## src/rtl/muldiv_hilo_ctrl.sv

```systemverilog
// muldiv_hilo_ctrl: issue/sequencing control for a multi-cycle multiply/divide
// unit that writes the HI/LO register pair, plus the pipeline stall it implies.
// The FSM walks IDLE -> RUN (counted) -> WRITE (one cycle) -> IDLE.
// A divide by zero skips RUN and goes straight to WRITE with HI/LO writes suppressed.
// Optional feature: define HILO_FORWARD_EN to let mfhi/mflo in the WRITE cycle
// take the new result through the Fwd_Sel forwarding path instead of stalling.
module muldiv_hilo_ctrl #(
  parameter int MULT_CYCLES = 4,
  parameter int DIV_CYCLES  = 32
) (
  input  logic       Clk,
  input  logic       Rst,
  input  logic       Start,
  input  logic       IsDiv,
  input  logic       DivByZero,
  input  logic       HiLoRead,
  input  logic       LoadUse,
  output logic       HiLo_En,
  output logic       PC_En,
  output logic       IFID_En,
  output logic       IDEX_Flush,
  output logic       Busy,
  output logic       Done,
  output logic       DivZero,
  output logic [5:0] Cnt
`ifdef HILO_FORWARD_EN
  ,
  output logic       Fwd_Sel
`endif
);

  localparam logic [1:0] S_IDLE  = 2'd0;
  localparam logic [1:0] S_RUN   = 2'd1;
  localparam logic [1:0] S_WRITE = 2'd2;

  localparam logic [5:0] MULT_LOAD = 6'(MULT_CYCLES - 1);
  localparam logic [5:0] DIV_LOAD  = 6'(DIV_CYCLES - 1);

  logic [1:0] r_state;
  logic [5:0] r_cnt;
  logic       r_dz;

  logic w_accept;
  logic w_pending;
  logic w_stall;

  // An operation is accepted only from IDLE, and a load-use hazard wins over Start.
  assign w_accept = (r_state == S_IDLE) && Start && !LoadUse;

  // HI/LO is still "in flight" for readers; forwarding lets WRITE-cycle reads proceed.
`ifdef HILO_FORWARD_EN
  assign w_pending = (r_state == S_RUN);
  assign Fwd_Sel   = (r_state == S_WRITE);
`else
  assign w_pending = (r_state != S_IDLE);
`endif

  // Combinational stall: the only outputs that depend directly on inputs.
  assign w_stall    = LoadUse | (HiLoRead & w_pending) | (Start & (r_state != S_IDLE));
  assign PC_En      = ~w_stall;
  assign IFID_En    = ~w_stall;
  assign IDEX_Flush = w_stall;

  // Moore outputs decoded from state and the latched divide-by-zero flag.
  assign Busy    = (r_state != S_IDLE);
  assign Done    = (r_state == S_WRITE);
  assign HiLo_En = (r_state == S_WRITE) && !r_dz;
  assign DivZero = (r_state == S_WRITE) && r_dz;
  assign Cnt     = r_cnt;

  // FSM, RUN countdown and divide-by-zero flag; reset aborts any operation.
  always_ff @(posedge Clk) begin
    if (Rst) begin
      r_state <= S_IDLE;
      r_cnt   <= 6'd0;
      r_dz    <= 1'b0;
    end else begin
      case (r_state)
        S_IDLE: begin
          if (w_accept) begin
            if (IsDiv && DivByZero) begin
              r_state <= S_WRITE;
              r_cnt   <= 6'd0;
              r_dz    <= 1'b1;
            end else begin
              r_state <= S_RUN;
              r_cnt   <= IsDiv ? DIV_LOAD : MULT_LOAD;
              r_dz    <= 1'b0;
            end
          end
        end
        S_RUN: begin
          // Hold at zero on the last RUN cycle rather than wrapping.
          if (r_cnt == 6'd0) begin
            r_state <= S_WRITE;
          end else begin
            r_cnt <= r_cnt - 6'd1;
          end
        end
        S_WRITE: begin
          r_state <= S_IDLE;
          r_dz    <= 1'b0;
        end
        default: begin
          r_state <= S_IDLE;
          r_cnt   <= 6'd0;
          r_dz    <= 1'b0;
        end
      endcase
    end
  end

endmodule

```

## config.mk

```make
export PLATFORM = asap7
export DESIGN_NAME = muldiv_hilo_ctrl
export DESIGN_NICKNAME = d
export VERILOG_FILES = /design/src/rtl/muldiv_hilo_ctrl.sv
export SDC_FILE = /design/constraint.sdc
export NUM_CORES = 1
export LEC_CHECK = 0
export ABC_AREA = 1
export BUFFER_PORTS_ARGS = -buffer_cell BUFx2_ASAP7_75t_R
export CORE_UTILIZATION = 50
export CORNER = TC
export CTS_CLUSTER_DIAMETER = 10
export DETAILED_ROUTE_END_ITERATION = 8
export PLACE_DENSITY = 0.75
export RECOVER_POWER = 25
export SETUP_SLACK_MARGIN = 10.0
export SKIP_LAST_GASP = 1
export SLEW_MARGIN = 10
export SYNTH_ARGS = -nofsm -noshare
export SYNTH_HDL_FRONTEND = slang
export SYNTH_SLANG_ARGS = --single-unit
```

## constraint.sdc

```tcl
# times in ps, capacitances in fF
create_clock -name Clk -period 430 [get_ports Clk]
set_input_delay 43 -clock Clk [delete_from_list [all_inputs] [get_ports Clk]]
set_output_delay 43 -clock Clk [all_outputs]
set_load 5 [all_outputs]
```

==> impl_metrics.json <==
{
  "status": "complete, no violations",
  "dr.pass1.iters": 2,
  "netlist_area_um2": 9.70,
  "hold_viol_final": 0,
  "switchingPower_uw": 57.5,
  "p_per_area_nw_per_um2": 10100,
  "end_kind": "output port",
  "drv_slew": 0,
  "instances_no_fill": 140,
  "m3WireLength_um": 74,
  "routed_wl_um": 156,
  "internal_power_uw": 65.2,
  "hold_start": "Rst",
  "slowest_stage": "DFFHQNx1",
  "core_um2": 18.9,
  "fin_skew_ps": 2.36,
  "slew-limit-headroom_pct": 73.1,
  "ctsResizeCount": 0,
  "htreeDepth": 1,
  "synthTopCellsByArea": "DFFHQNx1 27%, NOR2x1 14%, OAI21x1 9.6%",
  "final_cell_mix": "23 x BUFx2, 17 x NOR2x1, 14 x INVx1",
  "drc": 0,
  "yosysSeqAreaShare_pct": 27.1,
  "dp_cells": 136,
  "hold-path-endpoint": "r_state[1]$_SDFFE_PP0P_",
  "synth_cells": 86,
  "cts.sinks": 9,
  "ant_nets": 0,
  "wl_m2_um": 60,
  "rrSetupSlack_ps": 178,
  "final_common_cell": "BUFx2",
  "die_w_um": 6.40,
  "dr_wl_m4_um": 10,
  "post_drt_wl_per_cell_um": 1.11,
  "grt_overflow_total": 0,
  "max_freq_ghz": 3.73,
  "ir_drop_v": 0.00246,
  "io_pins": 20,
  "cp_top_family": "flip-flops",
  "synth.largest_area_cell": "DFFHQNx1",
  "cts_post_setup_buffers_inserted": 0,
  "power_leakage_uw": 0.00946,
  "initialDrtViolationCount": 23,
  "hpwl_um": 137,
  "min_path_cells": 3,
  "clk_pin_slew_ps": 19,
  "required_ps": 387,
  "reg2reg_from": "r_state[1]$_SDFFE_PP0P_",
  "grt_pass1_vias": 770,
  "cp_max_fo": 6,
  "synthesis.nets": 93,
  "drive_gt1_share_pct": 37.0,
  "layout_min_cycle_time_ps": 268,
  "grt_use_total_pct": 5.29,
  "rr_endpoint": "Cnt[4]$_SDFFE_PP0P_",
  "vias": 740,
  "cp_cell_sequence": "NAND2x2 -> INVx1 -> OA21x2 -> INVx1 -> BUFx2",
  "grt_pass1_wl_um": 286,
  "max_stage_delay_ps": 76,
  "antenna_cells": 0,
  "final_util_pct": 64.3,
  "area_delta_synth_final_pct": 25.3,
  "fin_nets": 116,
  "synth_seq_cells": 9,
  "clk_path_buf_depth": 2,
  "startpoint_type": "register",
  "place_congestion": 0.509,
  "pwr-share-comb_pct": 54.4,
  "dieArea_um2": 41.0,
  "critPathBufInv": 3,
  "grt_max_degree": 9,
  "seqPwrFrac_pct": 30.7,
  "setup_viol": 0,
  "syn-mean-instance-area_um2": 0.113,
  "fp.dieH_um": 6.40,
  "worst_slew_pin_slew_ps": 86.0,
  "rows": 16,
  "clk_latency_ps": 39,
  "reg2reg_depth": 6,
  "viasPerCell": 5.29,
  "yosys_warnings": 1,
  "cts_tree": "done",
  "fin_tns_setup_ps": 0,
  "min_period_over_period_pct": 62.3,
  "swShare_pct": 46.9,
  "cp_data_arrival_time_ps": 225,
  "drv_cap": 0,
  "path_class": "reg2out",
  "root_buffer": "BUFx2",
  "rsz0062_at_grt": "false",
  "clockPowerShare_pct": 14.9,
  "cp_common_cell": "INVx1",
  "hold_class": "in2reg",
  "synth_top_area_share_pct": 27.1,
  "synth_cell_types": 20,
  "cts_made_buffers": 3,
  "cts_hold_buf": 0,
  "io_buffers": 19,
  "initial_utilization_pct": 51.3
}
==> cell families (layout without fill, tap and decap cells) <==
family,count (synthesis),in the layout,synth area share (%)
buf+inv,17,39,8.72
flops,9,9,27.1
simple gates,39,39,39.8
xor+xnor,1,1,1.65
compound gates,20,20,22.7
==> how the worst max path moves through the flow <==
stage	from	to	slack (ps)	cells after the start
finish	r_state[0]$_SDFFE_PP0P_	IDEX_Flush	162	5
floorplan	r_state[0]$_SDFFE_PP0P_	PC_En	185	4
detailed placement	r_state[0]$_SDFFE_PP0P_	Cnt[3]$_SDFFE_PP0P_	199	6
global route	r_state[0]$_SDFFE_PP0P_	IDEX_Flush	153	5
global placement	r_state[0]$_SDFFE_PP0P_	Cnt[1]$_SDFFE_PP0P_	200	6
CTS	r_state[0]$_SDFFE_PP0P_	IDEX_Flush	157	5
==> cells in the mapped netlist (all sizes together) <==
master	count
AND2	4
AND3	2
AND4	1
AO21	2
AOI21	4
BUF	1
DFFHQN	9
INV	16
NAND2	10
NOR2	18
NOR3	2
OA21	5
OA211	1
OAI21	8
OR3	2
XOR2	1
==> routing by layer <==
metal  track usage, %  share of wire, %  vias to the layer above
M7                  0                 0                        -
M6                  0                 0                        0
M5               3.24               7.1                        0
M4               2.24               6.4                       19
M3               9.95                47                       37
M2               10.6                38                      371
M1                  -                 -                      313
==> per-stage QoR <==
| stage | total power, uW | instance area [um2] | worst slack (ps) | hold WS, ps |
|---|---|---|---|---|
| finish | 123 | 12.1 | 162 | 28.1 |
| detailed placement | 107 | 11.9 | 199 | 72.0 |
| CTS | 124 | 12.2 | 157 | 28.1 |
| global placement | 107 | 11.9 | 200 | 70.5 |
| global route | 128 | 12.1 | 153 | 27.0 |
| floorplan | 96.1 | 9.70 | 185 | 52.9 |
==> power groups by stage <==
stage	clock, uW	sequential [uW]	combinational [uW]
finish	18.2	37.7	66.8
global route	19.5	38.0	70.1
global placement	0	38.9	67.6
CTS	18.3	38.2	67.8
floorplan	0	38.5	57.5
detailed placement	0	39.1	67.5
==> registers in the layout, indices dropped and copies added, names as in the netlist <==
signal / flops
Cnt: 6
r_dz: 1
r_state: 2
==> worst reg2reg max path, stage delays in order (launching register included) <==
cell      delay [ps]
DFFHQNx1          73
INVx1             29
NOR2x1            37
AOI21x1           47
INVx3             25
NOR2x1            18
NOR2x1            11
==> layout make-up <==
type                            instances  area, um2
Inverter                               16      0.744
Sequential cell                         9       2.62
Fill cell                             136       6.75
Clock buffer                            4      0.292
Tap cell                               32      0.933
Timing Repair Buffer                   19       1.39
Multi-Input combinational cell         60       6.17
Note: power is estimated with default switching activity, not from simulation.
